==> src/rtl/trap_controller.sv <==
// Machine-mode trap sequencer: accepts exceptions and mret, saves mepc/mcause/mtval and redirects the PC.
// Build option TRAP_VECTORED_EN: trap target becomes {mtvec[31:2],2'b00} + 4*cause instead of the base alone.
module trap_controller (
   input  logic        clk,
   input  logic        reset,
   input  logic        address_exception,
   input  logic        illegal_inst,
   input  logic        ecall_sig,
   input  logic        mret_sig,
   input  logic [31:0] exc_pc,
   input  logic [31:0] exc_addr,
   input  logic [31:0] mtvec,
   output logic        exception_sig,
   output logic        flush,
   output logic        trap_busy,
   output logic        pc_redirect,
   output logic [31:0] redirect_pc,
   output logic [31:0] mepc,
   output logic [31:0] mcause,
   output logic [31:0] mtval
);

   // state    | meaning
   // IDLE     | waiting; samples trap and mret requests
   // FLUSH    | trap accepted; exception_sig and flush asserted
   // SAVE     | mepc/mcause/mtval hold the new trap record
   // REDIRECT | pc_redirect strobe (trap vector or mepc for a return)
   // RETURN   | mret accepted; flush asserted
   typedef enum logic [2:0] {
      IDLE     = 3'd0,
      FLUSH    = 3'd1,
      SAVE     = 3'd2,
      REDIRECT = 3'd3,
      RETURN   = 3'd4
   } state_t;

   state_t      state_q, state_d;
   logic [3:0]  cause_q, cause_d;
   logic [31:0] pc_lat_q, pc_lat_d;
   logic [31:0] addr_lat_q, addr_lat_d;
   logic        ret_q, ret_d;
   logic [31:0] mepc_q, mepc_d;
   logic [31:0] mcause_q, mcause_d;
   logic [31:0] mtval_q, mtval_d;

   logic        trap_req;
   logic [3:0]  trap_cause;
   logic [31:0] trap_target;

   assign trap_req = illegal_inst | ecall_sig | address_exception;

   always_comb begin
      trap_cause = 4'd5;
      if (illegal_inst)   trap_cause = 4'd2;
      else if (ecall_sig) trap_cause = 4'd11;
   end

`ifdef TRAP_VECTORED_EN
   assign trap_target = {mtvec[31:2], 2'b00} + {26'd0, cause_q, 2'b00};
`else
   assign trap_target = {mtvec[31:2], 2'b00};
`endif

   always_comb begin
      state_d    = state_q;
      cause_d    = cause_q;
      pc_lat_d   = pc_lat_q;
      addr_lat_d = addr_lat_q;
      ret_d      = ret_q;
      mepc_d     = mepc_q;
      mcause_d   = mcause_q;
      mtval_d    = mtval_q;
      case (state_q)
         IDLE: begin
            if (trap_req) begin
               state_d    = FLUSH;
               cause_d    = trap_cause;
               pc_lat_d   = exc_pc;
               addr_lat_d = exc_addr;
               ret_d      = 1'b0;
            end else if (mret_sig) begin
               state_d = RETURN;
               ret_d   = 1'b1;
            end
         end
         FLUSH: begin
            // The trap record is written on the edge into SAVE so it is visible during SAVE.
            state_d  = SAVE;
            mepc_d   = pc_lat_q;
            mcause_d = {28'd0, cause_q};
            mtval_d  = (cause_q == 4'd5) ? addr_lat_q : 32'd0;
         end
         SAVE:     state_d = REDIRECT;
         RETURN:   state_d = REDIRECT;
         REDIRECT: state_d = IDLE;
         default:  state_d = IDLE;
      endcase
   end

   always_ff @(posedge clk) begin
      if (reset) begin
         state_q    <= IDLE;
         cause_q    <= 4'd0;
         pc_lat_q   <= 32'd0;
         addr_lat_q <= 32'd0;
         ret_q      <= 1'b0;
         mepc_q     <= 32'd0;
         mcause_q   <= 32'd0;
         mtval_q    <= 32'd0;
      end else begin
         state_q    <= state_d;
         cause_q    <= cause_d;
         pc_lat_q   <= pc_lat_d;
         addr_lat_q <= addr_lat_d;
         ret_q      <= ret_d;
         mepc_q     <= mepc_d;
         mcause_q   <= mcause_d;
         mtval_q    <= mtval_d;
      end
   end

   assign exception_sig = (state_q == FLUSH);
   assign flush         = (state_q == FLUSH) || (state_q == RETURN);
   assign trap_busy     = (state_q != IDLE);
   assign pc_redirect   = (state_q == REDIRECT);
   assign redirect_pc   = (state_q != REDIRECT) ? 32'd0 :
                          (ret_q ? mepc_q : trap_target);
   assign mepc          = mepc_q;
   assign mcause        = mcause_q;
   assign mtval         = mtval_q;

endmodule

==> config.mk <==
export PLATFORM = ihp-sg13g2
export DESIGN_NAME = trap_controller
export DESIGN_NICKNAME = d
export VERILOG_FILES = /design/src/rtl/trap_controller.sv
export SDC_FILE = /design/constraint.sdc
export NUM_CORES = 1
export LEC_CHECK = 0
export BUFFER_PORTS_ARGS = -buffer_cell sg13g2_buf_2
export CELL_PAD_IN_SITES_DETAIL_PLACEMENT = 1
export CELL_PAD_IN_SITES_GLOBAL_PLACEMENT = 1
export CORE_MARGIN = 17
export CORE_UTILIZATION = 44
export CTS_CLUSTER_DIAMETER = 80
export DETAILED_ROUTE_END_ITERATION = 8
export GPL_TIMING_DRIVEN = 1
export HOLD_SLACK_MARGIN = 0.15
export PLACE_DENSITY = 0.93
export SYNTH_ARGS = -nofsm -noshare
export SYNTH_HDL_FRONTEND = slang
export SYNTH_SLANG_ARGS = --single-unit
==> constraint.sdc <==
create_clock -name clk -period 1.45 [get_ports clk]
set_input_delay 0.3625 -clock clk [delete_from_list [all_inputs] [get_ports clk]]
set_output_delay 0.3625 -clock clk [all_outputs]
set_load 0.01 [all_outputs]
==> ihp-sg13g2_excerpts/config.mk <==
# Some lines of ihp-sg13g2/config.mk
# A value set with ?= is a default, which the design's own settings replace.
export DONT_USE_CELLS += \
sg13g2_lgcp_1 \
sg13g2_sighold \
sg13g2_slgcp_1 \
sg13g2_dfrbp_2
export IO_PLACER_V ?= Metal2
export IO_PLACER_H ?= Metal3
export CORE_MARGIN ?= 17.5
export PLACE_DENSITY ?= 0.65
export MIN_ROUTING_LAYER    ?= Metal2
export MAX_ROUTING_LAYER    ?= Metal5
==> ihp-sg13g2_excerpts/tech.lef <==
# Some lines of ihp-sg13g2/lef/sg13g2_tech.lef
LAYER Metal1
  TYPE ROUTING ;
  DIRECTION HORIZONTAL ;
  PITCH 0.42 ;
  WIDTH 0.16 ;
END Metal1
LAYER Metal2
  TYPE ROUTING ;
  DIRECTION VERTICAL ;
  PITCH 0.48 ;
  WIDTH 0.20 ;
END Metal2
LAYER Metal3
  TYPE ROUTING ;
  DIRECTION HORIZONTAL ;
  PITCH 0.42 ;
  WIDTH 0.20 ;
END Metal3
LAYER Metal4
  TYPE ROUTING ;
  DIRECTION VERTICAL ;
  PITCH 0.48 ;
  WIDTH 0.20 ;
END Metal4
LAYER Metal5
  TYPE ROUTING ;
  DIRECTION HORIZONTAL ;
  PITCH 0.42 ;
  WIDTH 0.20 ;
END Metal5
# Some lines of ihp-sg13g2/lef/sg13g2_stdcell.lef
SITE CoreSite
  CLASS CORE ;
  SIZE 0.48 BY 3.78 ;
END CoreSite
==> ihp-sg13g2_excerpts/setRC.tcl <==
# Some lines of ihp-sg13g2/setRC.tcl
# kohm/um and pF/um, for estimates until the routed wires are extracted.
set_layer_rc -layer Metal2 -resistance 2.53519E-03 -capacitance 1.69121E-04
set_layer_rc -layer Metal3 -resistance 1.54329E-03 -capacitance 1.82832E-04
set_layer_rc -layer Metal4 -resistance 6.31424E-04 -capacitance 1.66454E-04
set_layer_rc -layer Metal5 -resistance 6.84051E-04 -capacitance 8.57431E-05
set_wire_rc -signal -resistance 2.07259E-03 -capacitance 1.73072E-04
set_wire_rc -clock -resistance 2.48603E-03 -capacitance 1.44812E-04
==> ihp-sg13g2_excerpts/cells.lib <==
/* An excerpt, not the whole library; the values are those that the flow read. It holds, for a
   selection of cell families, the type with the most instances after synthesis (run 1). It also
   covers part of the worst setup path after synthesis (run 1). Some of that path's arcs have their
   delay table, in full. Other cells, attributes and tables are omitted. */
/* ihp-sg13g2/lib/sg13g2_stdcell_typ_1p20V_25C.lib */
library (sg13g2_stdcell_typ_1p20V_25C) {
  delay_model : table_lookup;
  capacitive_load_unit (1,pf);
  leakage_power_unit : "1pW";
  time_unit : "1ns";
  voltage_unit : "1V";
  input_threshold_pct_fall : 50;
  input_threshold_pct_rise : 50;
  nom_temperature : 25;
  nom_voltage : 1.2;
  output_threshold_pct_fall : 50;
  output_threshold_pct_rise : 50;
  slew_lower_threshold_pct_fall : 20;
  slew_lower_threshold_pct_rise : 20;
  slew_upper_threshold_pct_fall : 80;
  slew_upper_threshold_pct_rise : 80;
  operating_conditions (sg13g2_stdcell_typ_1p20V_25C) {
    process : 1;
    temperature : 25;
    voltage : 1.2;
  }
  lu_table_template (TIMING_DELAY_7x7ds1) {
    variable_1 : input_net_transition;
    variable_2 : total_output_net_capacitance;
  }
  cell (sg13g2_a21oi_1) {
    area : 9.072;
    cell_leakage_power : 114.477;
    pin (Y) {
      direction : "output";
      function : "!((A1*A2)+B1)";
      max_capacitance : 0.3;
    }
    pin (A1) {
      direction : "input";
      capacitance : 0.00301392;
    }
    pin (A2) {
      direction : "input";
      capacitance : 0.00304949;
    }
    pin (B1) {
      direction : "input";
      capacitance : 0.00287829;
    }
  }
  cell (sg13g2_and3_1) {
    area : 12.7008;
    pin (X) {
      direction : "output";
      function : "(A*B*C)";
      max_capacitance : 0.3;
      timing () {
        related_pin : "C";
        timing_sense : positive_unate;
        timing_type : combinational;
        cell_rise (TIMING_DELAY_7x7ds1) {
          index_1 ("0.0186, 0.0966, 0.174, 0.3294, 0.6408, 1.263, 2.5074");
          index_2 ("0.001, 0.0234, 0.039, 0.0648, 0.108, 0.18, 0.3");
          values ( \
            "0.102966, 0.178324, 0.22243, 0.294124, 0.413739, 0.612853, 0.944214", \
            "0.132, 0.208011, 0.252019, 0.323793, 0.443281, 0.642261, 0.973695", \
            "0.152779, 0.230248, 0.274508, 0.346346, 0.466001, 0.665074, 0.997022", \
            "0.18448, 0.264937, 0.309197, 0.381143, 0.500783, 0.699853, 1.03113", \
            "0.230182, 0.31692, 0.361601, 0.433694, 0.553215, 0.752401, 1.08406", \
            "0.288852, 0.39, 0.4359, 0.508476, 0.62829, 0.827051, 1.15799", \
            "0.366046, 0.489932, 0.541633, 0.617824, 0.73948, 0.938305, 1.27002" \
          );
        }
      }
    }
    pin (A) {
      direction : "input";
      capacitance : 0.00253572;
    }
    pin (B) {
      direction : "input";
      capacitance : 0.00251441;
    }
    pin (C) {
      direction : "input";
      capacitance : 0.00252248;
    }
  }
  cell (sg13g2_dfrbpq_1) {
    area : 48.9888;
    cell_leakage_power : 510.516;
    pin (Q) {
      direction : "output";
      function : "IQ";
      max_capacitance : 0.3;
      timing () {
        related_pin : "CLK";
        timing_sense : non_unate;
        timing_type : rising_edge;
        cell_rise (TIMING_DELAY_7x7ds1) {
          index_1 ("0.0186, 0.0966, 0.174, 0.3294, 0.6408, 1.263, 2.5074");
          index_2 ("0.001, 0.0234, 0.039, 0.0648, 0.108, 0.18, 0.3");
          values ( \
            "0.156312, 0.221556, 0.264872, 0.336742, 0.456284, 0.655461, 0.98727", \
            "0.193883, 0.259702, 0.303134, 0.374646, 0.494267, 0.693571, 1.02603", \
            "0.219552, 0.28525, 0.328671, 0.400172, 0.519756, 0.718981, 1.05283", \
            "0.258003, 0.323679, 0.367198, 0.438686, 0.558207, 0.75734, 1.0894", \
            "0.313349, 0.378983, 0.422406, 0.494019, 0.613563, 0.812697, 1.14462", \
            "0.389671, 0.455303, 0.498808, 0.570266, 0.689911, 0.889149, 1.22102", \
            "0.492522, 0.55849, 0.601935, 0.673454, 0.793027, 0.992345, 1.32417" \
          );
        }
      }
    }
    pin (CLK) {
      direction : "input";
      capacitance : 0.00276968;
    }
    pin (D) {
      direction : "input";
      capacitance : 0.00141962;
    }
    pin (RESET_B) {
      direction : "input";
      capacitance : 0.00508666;
    }
    ff (IQ,IQN) {
      clear : "RESET_B'";
      clocked_on : "CLK";
      next_state : "D";
    }
  }
  cell (sg13g2_o21ai_1) {
    area : 9.072;
    cell_leakage_power : 126.64;
    pin (Y) {
      direction : "output";
      function : "!((A1+A2)*B1)";
      max_capacitance : 0.3;
    }
    pin (A1) {
      direction : "input";
      capacitance : 0.00337155;
    }
    pin (A2) {
      direction : "input";
      capacitance : 0.0033406;
    }
    pin (B1) {
      direction : "input";
      capacitance : 0.00320963;
    }
  }
}
Cells and area after synthesis (run 1), for the excerpt's cell types
Instances and area
  o21ai_1: number 169, area of all instances 1533.2 sq um
  dfrbpq_1: number 140, area of all instances 6858.4 sq um
  a21oi_1: number 135, area of all instances 1224.7 sq um
  and3_1: number 3, area of all instances 38.1 sq um
  types not in the excerpt (27): number 371, area of all instances 3367.5 sq um
  all cells: number 818, area of all instances 13021.9 sq um

Cell delays on the worst setup path before layout (run 1)
OpenSTA, ideal clock, no wires.
Launch
  kind: register -> output
  launch clock arrival: 0.0000 ns
Arc by arc
  dfrbpq_1: timing arc CLK to Q, transitions rise to rise, slew at the input 0.0000 ns, load 0.0087 pF, arc delay 0.1698 ns, arrival at the output 0.1698 ns
  buf_8: timing arc A to X, transitions rise to rise, slew at the input 0.0467 ns, load 0.0261 pF, arc delay 0.0794 ns, arrival at the output 0.2492 ns
  nor2b_2: timing arc B_N to Y, transitions rise to rise, slew at the input 0.0277 ns, load 0.0070 pF, arc delay 0.1007 ns, arrival at the output 0.3498 ns
  buf_4: timing arc A to X, transitions rise to rise, slew at the input 0.0480 ns, load 0.0337 pF, arc delay 0.1134 ns, arrival at the output 0.4632 ns
  nand2_2: timing arc B to Y, transitions rise to fall, slew at the input 0.0511 ns, load 0.0105 pF, arc delay 0.0654 ns, arrival at the output 0.5286 ns
  inv_1: timing arc A to Y, transitions fall to rise, slew at the input 0.0500 ns, load 0.0152 pF, arc delay 0.0749 ns, arrival at the output 0.6035 ns
  and3_1: timing arc C to X, transitions rise to rise, slew at the input 0.0732 ns, load 0.0100 pF, arc delay 0.1538 ns, arrival at the output 0.7573 ns
End of the path
  arrival: 0.7573 ns
  required time: 1.0875 ns
  setup slack: 0.3302 ns

==> results of run 1 <==
## through the flow
step / cells / cell area, um2 / TNS (ps) / utilization [%]
2_1_floorplan: 984 / 14200 / 0 / -
3_3_place_gp: 1207 / 16000 / 0 / 54.9
3_5_place_dp: 1207 / 16000 / 0 / 54.9
4_1_cts: 1282 / 17900 / -1000 / 61.5
5_1_grt: 1295 / 18200 / -4000 / 62.4
6_report: 1295 / 18200 / -528 / 62.4
## layout make-up
cell class                      instances  area, um2  share of cell area [%]
Clock inverter                         12       65.3                   0.359
Multi-Input combinational cell        554       5040                    27.7
Timing Repair Buffer                  367       3440                    18.9
Clock buffer                           49       1500                    8.27
Tie cell                              168       1220                    6.71
Inverter                                5       49.0                   0.269
Sequential cell                       140       6870                    37.8
## power breakdown
part           switching (mW)  internal (mW)
combinational           0.724          0.474
sequential             0.0941           5.52
clock                    1.46           3.29
## cell families after synthesis
| logic type | count (synthesis) |
|---|---|
| AOI/OAI and AO/OA | 305 |
| buffers and inverters | 122 |
| DFF | 140 |
| and+or+nand+nor | 248 |
| other | 2 |
| xor gates and xnor gates | 1 |
## metal layers
metal / up-vias / wire [um] / GRT usage (%)
Metal1: 3713 / - / -
Metal2: 3461 / 21500 / 30.2
Metal3: 215 / 14400 / 15.8
Metal5: - / 0 / 0
Metal4: 0 / 1470 / 0.293
## path summary, 6_finish.rpt
path,startpoint,end,cells after the start,slack [ps]
setup / recovery,state_q[0],redirect_pc[14],6,-50
hold / removal,exc_pc[23],pc_lat_q[23],3,170
setup reg to reg,state_q[2],pc_lat_q[22],10,20
hold reg to reg,addr_lat_q[17],mtval[17],2,300
## worst max-delay path, cell delays in order, from the launching register on
cell and delay (ps):
dfrbpq_2 190, nor2b_2 120, nand2_2 60, buf_8 100, buf_2 100, nor2_1 90
buf_2 110
## flip-flops by register name, indices dropped and copies added, names as in the netlist
register and flops:
addr_lat_q 32, cause_q 4, mcause 4, mepc 32, mtval 32, pc_lat_q 32
ret_q 1, state_q 3
## Yosys cell counts
library cell | count | area share [%]
nor4_1 | 1 | 0.084
nand2_2 | 1 | 0.084
xor2_1 | 1 | 0.11
nor2_1 | 33 | 1.8
nand2b_1 | 2 | 0.14
tiehi | 1 | 0.056
o21ai_1 | 169 | 12
buf_1 | 64 | 3.6
nand2_1 | 32 | 1.8
nor2b_1 | 64 | 4.5
inv_1 | 2 | 0.084
inv_2 | 2 | 0.11
nor3_2 | 2 | 0.25
nand3b_1 | 1 | 0.098
buf_16 | 1 | 0.35
nand3_1 | 100 | 7.0
buf_8 | 5 | 0.91
and4_1 | 1 | 0.11
buf_2 | 31 | 2.2
and2_1 | 2 | 0.14
inv_8 | 1 | 0.14
a21o_1 | 1 | 0.098
nand4_1 | 1 | 0.084
tielo | 1 | 0.056
dfrbpq_1 | 140 | 53
nor2b_2 | 1 | 0.098
or3_1 | 1 | 0.098
and3_1 | 3 | 0.29
buf_4 | 16 | 1.8
nor3_1 | 3 | 0.21
a21oi_1 | 135 | 9.4
## what timing repair did
item,4_1_cts,5_1_grt
hold buffers,3,4
pin swaps,4,2
hold endpoints to repair,3,4
setup buffers,11,9
gates resized for setup,32,28
setup endpoints to repair,36,98
==> results.rst, run 1 <==
.. list-table::
   :header-rows: 1

   * - Metric
     - Value
   * - Run status
     - finished with violations
   * - Violated checks
     - max-fanout violations, negative setup slack
   * - Total design power
     - 11.6 mW
   * - XOR/XNOR share of the synthesized area
     - 0.111%
   * - Via count of the first global-routing pass
     - around 7600
   * - Type of the worst min-delay path
     - in2reg
   * - Horiz. Die Dim
     - a little over 200 um
   * - Via density per instance
     - 5.71
   * - Max-fanout violation count
     - 1
   * - Gpl congestion
     - 0.521
   * - CP arrival
     - 1140 ps
   * - Required arrival time at the worst endpoint
     - approximately 1100 ps
   * - Worst IR drop on VDD
     - 12400 uV
   * - Final count of negative-setup-slack endpoints
     - 30
   * - Leakage
     - 664 nW
   * - Max transition margin
     - 91.8%
   * - MaxCap Viol Count
     - 0
   * - Max Fanout on Critical Path
     - 7
   * - Avg Cell Area, Syn
     - 15.9 um2
   * - Setup repair after global routing missed its margin
     - true
   * - CTS tree
     - built
   * - Combined global-route utilization of all metal layers
     - 11.2%
   * - Power density cells
     - roughly 640 nW/um2
   * - Drt initial violations
     - 410
   * - DPL Wire Length
     - about 26 mm
   * - Maximum frequency from static timing analysis
     - 667 MHz
   * - Commonest non-fill, non-tap cell in the layout
     - buf_2
   * - Share of the synthesized area in compound gates (AO/OA/AOI/OAI)
     - 21.3%
   * - Number of buffers inserted by port buffering
     - 203
   * - Antenna Nets Post-Route
     - 0
   * - Number of well taps
     - 0
   * - Count of synthesis-stage warnings from yosys
     - 1
   * - Clock-pin slew reported for the worst setup and hold paths after clock tree synthesis
     - roughly 30 ps
   * - 1st-pass router iterations
     - 4
   * - Pin count of the biggest net entering global routing
     - 17
   * - Number of hold violations in the final report
     - 0
   * - Filler Cells Inserted
     - 1978
   * - Number of buffers inserted during clock tree synthesis
     - 49
   * - Clock latency at the later pin of the worst-skew pair
     - about 370 ps
   * - Core ar.
     - 29100 um2
   * - Starting density of the core
     - 44.7%
   * - Setup Crit Path Kind
     - reg2out
   * - DRC violation count after routing
     - 0
   * - Yosys reg bits
     - 140
   * - Count of distinct cell types in the synthesized netlist
     - 31
   * - Overall via count from detail_route
     - 7389
   * - Sort of element at the start of the critical path
     - flip-flop
   * - Sequential area share after synthesis
     - 52.7%
   * - First-pass GRT wire length
     - 54.4 mm
   * - Number of primary I/O pins
     - 234
   * - Deepest clock path buffer count
     - 3
   * - Die outline area
     - 42400 um2
   * - Antenna Cells
     - 0
   * - Pre-CTS setup slack
     - 135 ps
   * - Fraction of final layout cells with drive strength greater than 1
     - 24.9%
   * - H-tree depth
     - 5
   * - Shortest period the worst path allows
     - 1500 ps
   * - Layout overhead on the synthesized area
     - 39.6%
   * - Library cell used as clock root buffer
     - buf_8
   * - Worst-case setup margin in the final layout
     - -49.3 ps
   * - WL per Instance
     - a little under 30 um
   * - Final count of pins violating max slew
     - 0
   * - Final net count
     - 1387
   * - Final global-route overflow total
     - 0
   * - Chip Height
     - 206 um
   * - Simple-gate share of the synthesized area
     - between 10% and 20%
   * - Number of antenna violations at the first check in global routing
     - 0
   * - Slew at the pin closest to its max-slew limit
     - 205 ps
   * - Std-Cell Rows
     - 45
   * - Most used cells in the layout excluding fill and tap cells
     - 221 x buf_2, 169 x o21ai_1, 140 x tiehi
   * - Cell area after synthesis
     - approximately 13000 um2
   * - Largest family of logic cells by synthesized area
     - compound AO/OA/AOI/OAI gates
   * - Largest clock skew in the final design
     - 5.65 ps
   * - Worst Hold Slack
     - 168 ps
   * - Mux cell area share after synthesis
     - 0%
   * - Mapped Cells
     - 818
   * - Final wirelength
     - 37.4 mm
   * - Kind of end point of the critical path
     - output port
   * - Final period utilization
     - 103%
   * - TritonCTS sink count
     - 140
No activity file was read; power rests on OpenSTA's default activity.
==> run 2: changes to the inputs <==
CORE_UTILIZATION = 41   (was 44)
HOLD_SLACK_MARGIN = 0.06   (was 0.15)
PLACE_DENSITY = 0.87   (was 0.93)
clock period = 1.4 ns   (was 1.45 ns; I/O delays follow)
==> run 2 against run 1 <==
  * The flow still finishes with violations (max-fanout violations, negative setup slack)
  * Sequential power up 4%
  * Power up 3.5%
  * Critical path depth unchanged
  * Worst setup slack worse by 19 ps
  * Cell area up 0.88%
  * First-iteration DRC count down 22%
  * Sequential share of layout area down 0.34 points
  * Cell count about the same
  * Sequential cell count unchanged
  * Hold slack worse by 11 ps
  * Wire length down 2.4%
  * Clock skew up 1.6 ps
  * Critical path type unchanged
  * Largest cell class unchanged
==> results.rst, run 2 (synthesized netlist as in run 1, its figures left out) <==
.. list-table::
   :header-rows: 1

   * - Metric
     - Value
   * - Run status
     - finished with violations
   * - Violated checks
     - max-fanout violations, negative setup slack
   * - Drt initial violations
     - 319
   * - Number of primary I/O pins
     - 234
   * - Number of antenna violations at the first check in global routing
     - 0
   * - Final net count
     - 1388
   * - Required arrival time at the worst endpoint
     - 1050 ps
   * - Horiz. Die Dim
     - 212 um
   * - Max-fanout violation count
     - 1
   * - Final global-route overflow total
     - 0
   * - H-tree depth
     - 5
   * - Overall via count from detail_route
     - 7168
   * - Antenna Nets Post-Route
     - 0
   * - TritonCTS sink count
     - 140
   * - Via density per instance
     - 5.53
   * - Max transition margin
     - 91.6%
   * - DRC violation count after routing
     - 0
   * - WL per Instance
     - between 20 and 30 um
   * - Deepest clock path buffer count
     - 3
   * - Sort of element at the start of the critical path
     - flip-flop
   * - Leakage
     - ~770 nW
   * - Chip Height
     - approximately 210 um
   * - DPL Wire Length
     - roughly 26 mm
   * - Maximum frequency from static timing analysis
     - 681 MHz
   * - Die outline area
     - 45000 um2
   * - Clock-pin slew reported for the worst setup and hold paths after clock tree synthesis
     - about 30 ps
   * - Number of buffers inserted during clock tree synthesis
     - 49
   * - Core ar.
     - 30900 um2
   * - Final period utilization
     - 105%
   * - Number of well taps
     - 0
   * - Cts hold-fix bufs
     - 0
   * - Max Fanout on Critical Path
     - 8
   * - Shortest period the worst path allows
     - 1470 ps
   * - Library cell used as clock root buffer
     - buf_8
   * - Final wirelength
     - 36.5 mm
   * - Starting density of the core
     - 42.2%
   * - Final count of negative-setup-slack endpoints
     - 34
   * - MaxCap Viol Count
     - 0
   * - Clock latency at the later pin of the worst-skew pair
     - 370 ps
   * - Worst-case setup margin in the final layout
     - -68.3 ps
   * - Kind of end point of the critical path
     - output port
   * - Pin count of the biggest net entering global routing
     - 17
   * - Largest clock skew in the final design
     - 7.29 ps
   * - Gpl congestion
     - between 0.5 and 0.6
   * - Routed wire length on Metal4
     - 1.03 mm
   * - Combined global-route utilization of all metal layers
     - a little over a tenth
   * - Most used cells in the layout excluding fill and tap cells
     - 234 x buf_2, 169 x o21ai_1, 140 x tiehi
   * - Setup repair after global routing missed its margin
     - true
   * - Final count of pins violating max slew
     - 0
   * - Logic depth of the worst register-to-register path
     - 15
   * - Slew at the pin closest to its max-slew limit
     - 211 ps
   * - Wire length on Metal3
     - 14.4 mm
   * - Antenna Cells
     - 0
   * - CTS tree
     - built
   * - First-pass GRT wire length
     - 55.1 mm
   * - Fraction of final layout cells with drive strength greater than 1
     - 27.8%
   * - Number of buffers inserted by port buffering
     - 203
   * - Std-Cell Rows
     - 46
   * - Worst IR drop on VDD
     - 13400 uV
   * - 1st-pass router iterations
     - 4
   * - Area after detailed placement
     - between 15000 and 20000 um2
   * - Type of the worst min-delay path
     - in2reg
   * - Depth of the worst hold-timing path
     - 3
   * - Power density cells
     - roughly 650 nW/um2
   * - Wire length on Metal2
     - 21.0 mm
   * - Commonest non-fill, non-tap cell in the layout
     - buf_2
   * - Number of hold violations in the final report
     - 0
   * - Final non-filler cell area
     - 18300 um2
   * - Via count of the first global-routing pass
     - 7672
   * - CP arrival
     - 1120 ps
   * - Setup Crit Path Kind
     - reg2out
   * - Layout overhead on the synthesized area
     - 40.9%
   * - Pre-CTS setup slack
     - 88.3 ps
[run 2: changes by cell type in the layout (fill, tap and decap cells not counted), moves of 7 or more]
cell,change
buf_1,-13
dlygate4sd3_1,-7
nor2_2,+10
buf_8,+8
buf_2,+13
nor2_1,-10
[run 2: worst paths after layout]
path	to	slack, ps	start
setup / recovery	redirect_pc[5]	-70	state_q[0]
setup reg to reg	mtval[27]	-10	state_q[0]
hold reg to reg	mepc[18]	300	pc_lat_q[18]
hold / removal	pc_lat_q[1]	160	exc_pc[1]
[run 2: area by class of cell]
type | count | area [um2]
clock inverters | 12 | 65.3
multi-input cells | 554 | 5110
flip-flops and latches | 140 | 6860
repair buffers | 368 | 3530
inverters | 5 | 45.4
fillers | 2122 | 12500
tie cells | 168 | 1220
clock buffers | 49 | 1500
[run 2: repair_timing]
action,in CTS,in global routing
endpoints found under the setup margin,36,65
gates resized for setup,65,16
pin swaps,16,6
setup buffers,23,3
[run 2: metal layers]
layer | share of wire (%) | global-route usage, % | vias up
Metal2 | 58 | 28.5 | 3319
Metal4 | 2.8 | 0.510 | 0
Metal3 | 40 | 14.9 | 138
Metal1 | - | - | 3711
Metal5 | 0 | 0 | -
[run 2: per-stage QoR]
step / cells / power [mW] / setup TNS (ps) / hold slack (ps) / util (%)
final: 1296 / 12.0 / -1550 / 157 / 59.4
after global routing: 1296 / 12.3 / -4940 / 134 / 59.4
after CTS: 1293 / 11.9 / -1920 / 136 / 59.1
after detailed placement: 1209 / 6.93 / 0 / 292 / 52.2
after global placement: 1208 / 6.89 / 0 / 287 / 52.2
after floorplan: 984 / 6.55 / 0 / 273 / -
[run 2: critical path: stages, from the launching register on]
cell and delay (ps):
dfrbpq_2 190, nor2b_2 120, nand2_2 70, buf_8 110
buf_8 90, nor2_1 70, buf_2 100
[run 2: power by group]
group / switching, mW / internal, mW
Sequential: 0.0918 / 5.72
Clock: 1.49 / 3.41
Combinational: 0.754 / 0.500
==> run 3: changes to the inputs <==
CORE_UTILIZATION = 25   (was 41)
PLACE_DENSITY = 0.59   (was 0.87)
==> run 3 against run 2 <==
  * The flow still finishes with violations (max-fanout violations, negative setup slack)
  * Critical path type unchanged
  * Wire length decreased by 0.57%
  * Fmax fell by 0.16%
  * Sequential cell count unchanged
  * Largest power group unchanged
  * Non-clock buffer count is 4 lower
  * Worst setup slack worse by 2.3 ps
  * Core utilization down 23 points
==> results.rst, run 3 (synthesized netlist as in run 1, its figures left out) <==
.. list-table::
   :header-rows: 1

   * - Metric
     - Value
   * - Number of well taps
     - 0
   * - Starting density of the core
     - around 26%
   * - Wire length on Metal2
     - 21.2 mm
   * - WL per Instance
     - 28.1 um
   * - Worst Hold Slack
     - 149 ps
   * - 1st-pass router iterations
     - 4
   * - Antenna Nets Post-Route
     - 0
   * - Maximum frequency from static timing analysis
     - about 680 MHz
   * - Drt initial violations
     - approximately 290
   * - Depth of the worst hold-timing path
     - 2
   * - Number of buffers inserted by port buffering
     - 203
   * - Core ar.
     - 50700 um2
   * - Layout overhead on the synthesized area
     - 41.2%
   * - Std-Cell Rows
     - 59
   * - Switching power
     - 2.35 mW
   * - Combined global-route utilization of all metal layers
     - 6.93%
   * - Setup Crit Path Kind
     - reg2out
   * - Final global-route overflow total
     - 0
   * - Type of the worst min-delay path
     - in2reg
   * - Area occupied by registers
     - 6860 um2
   * - Chip Height
     - about 260 um
   * - Switching portion of total power
     - 19.6%
   * - Run status
     - finished with violations
   * - MaxCap Viol Count
     - 0
   * - Commonest non-fill, non-tap cell in the layout
     - buf_2
   * - Combinational share of power
     - 10.5%
   * - H-tree depth
     - 5
   * - Worst IR drop on VDD
     - ~5500 uV
   * - Filler Cells Inserted
     - 3694
   * - Cts hold-fix bufs
     - 0
   * - Shortest period the worst path allows
     - 1470 ps
   * - DPL Wire Length
     - 28.3 mm
   * - Leakage
     - 2020 nW
   * - First-pass GRT wire length
     - about 55 mm
   * - Required arrival time at the worst endpoint
     - 1050 ps
   * - Max Fanout on Critical Path
     - 3
   * - Die outline area
     - between 60000 and 70000 um2
   * - Final count of pins violating max slew
     - 0
   * - Pre-CTS setup slack
     - 51.9 ps
   * - Setup repair after global routing missed its margin
     - true
   * - Number of primary I/O pins
     - 234
   * - Highest layer used for signal routing
     - Metal4
   * - Number of hold violations in the final report
     - 0
   * - Via density per instance
     - just over 5
   * - Final period utilization
     - 105%
   * - Worst-case setup margin in the final layout
     - -70.6 ps
   * - Final count of negative-setup-slack endpoints
     - 30
   * - Final wirelength
     - ~36 mm
   * - Fraction of final layout cells with drive strength greater than 1
     - 27.9%
   * - Clock-pin slew reported for the worst setup and hold paths after clock tree synthesis
     - 30 ps
   * - Portion of total power attributed to the clock network
     - 41.1%
   * - Gpl congestion
     - roughly 0.50
   * - Routed wire length on Metal4
     - 73 um
   * - Internal Dissipation
     - a little under 10 mW
   * - Max-fanout violation count
     - 1
   * - Violated checks
     - max-fanout violations, negative setup slack
   * - Wire length on Metal3
     - 15.0 mm
   * - Area after detailed placement
     - 16200 um2
   * - Power density cells
     - about 650 nW/um2
   * - Total design power
     - 12.0 mW
   * - Kind of end point of the critical path
     - output port
   * - Most used cells in the layout excluding fill and tap cells
     - 232 x buf_2, 169 x o21ai_1, 140 x tiehi
   * - Sort of element at the start of the critical path
     - flip-flop
   * - CP arrival
     - between 1000 and 1500 ps
   * - Via count of the first global-routing pass
     - 7569
   * - Number of antenna violations at the first check in global routing
     - 0
   * - TritonCTS sink count
     - between 100 and 150
   * - Sequential share of power
     - 48.3%
   * - Pin count of the biggest net entering global routing
     - 17
   * - Final non-filler cell area
     - 18400 um2
   * - Antenna Cells
     - 0
   * - Horiz. Die Dim
     - between 200 and 300 um
   * - Logic depth of the worst register-to-register path
     - 8
   * - Area of the multi-input gates
     - 5090 um2
   * - Overall via count from detail_route
     - 6686
   * - Largest clock skew in the final design
     - approximately 7.6 ps
   * - Clock latency at the later pin of the worst-skew pair
     - roughly 370 ps
   * - Library cell used as clock root buffer
     - buf_8
   * - Final net count
     - 1384
   * - Slew at the pin closest to its max-slew limit
     - 251 ps
   * - Deepest clock path buffer count
     - 3
   * - Number of buffers inserted during clock tree synthesis
     - 49
   * - DRC violation count after routing
     - 0
   * - Max transition margin
     - 90.0%
   * - CTS tree
     - built
## run 3: cell types whose count changed in the layout (fill, tap and decap cells not counted), sizes merged
cell	before	now
buf	417	413
## run 3: power groups by stage
stage | clock network, mW | logic (mW) | registers (mW)
2_1_floorplan | 0 | 0.724 | 5.82
3_3_place_gp | 0 | 1.11 | 5.85
3_5_place_dp | 0 | 1.13 | 5.85
4_1_cts | 5.03 | 1.19 | 5.81
5_1_grt | 5.24 | 1.43 | 5.82
6_report | 4.94 | 1.27 | 5.80
## run 3: final cells by class
| type | count | share of cell area (%) |
|---|---|---|
| Multi-Input combinational cell | 554 | 27.7 |
| Sequential cell | 140 | 37.3 |
| Timing Repair Buffer | 364 | 19.6 |
| Inverter | 5 | 0.237 |
| Clock buffer | 49 | 8.18 |
| Clock inverter | 12 | 0.355 |
| Tie cell | 168 | 6.63 |
## run 3: worst max-delay path: stages, from the launching register on
cell and delay (ps):
dfrbpq_2 180, nor2b_2 110, nand2_2 80, buf_2 110, inv_1 50, and3_1 130, buf_2 90
## run 3: worst paths after layout
check | slack [ps] | from | endpoint
worst min-delay path | 150 | mret_sig | state_q[2]
worst max-delay path | -70 | state_q[0] | redirect_pc[0]
worst max register to register | 80 | state_q[0] | addr_lat_q[9]
worst min register to register | 290 | addr_lat_q[31] | mtval[31]
## run 3: per-stage QoR
| stage | std cells | TNS [ps] | util, % |
|---|---|---|---|
| 2_1_floorplan | 984 | 0 | - |
| 3_3_place_gp | 1220 | 0 | 32.0 |
| 3_5_place_dp | 1220 | 0 | 32.0 |
| 4_1_cts | 1290 | -2530 | 35.7 |
| 5_1_grt | 1292 | -5080 | 36.2 |
| 6_report | 1292 | -1330 | 36.2 |
## run 3: per-layer routing
layer	vias up	global-route usage (%)
Metal4	0	0
Metal3	19	10.6
Metal2	2967	17.9
Metal1	3700	-
Metal5	-	0
## run 3: what timing repair did
action | 4_1_cts | 5_1_grt
pin swaps | 10 | 12
resized for setup | 39 | 49
gates cloned | 0 | 0
setup buffers | 9 | 2
setup endpoints to repair | 36 | 103
hold endpoints to repair | 0 | 0
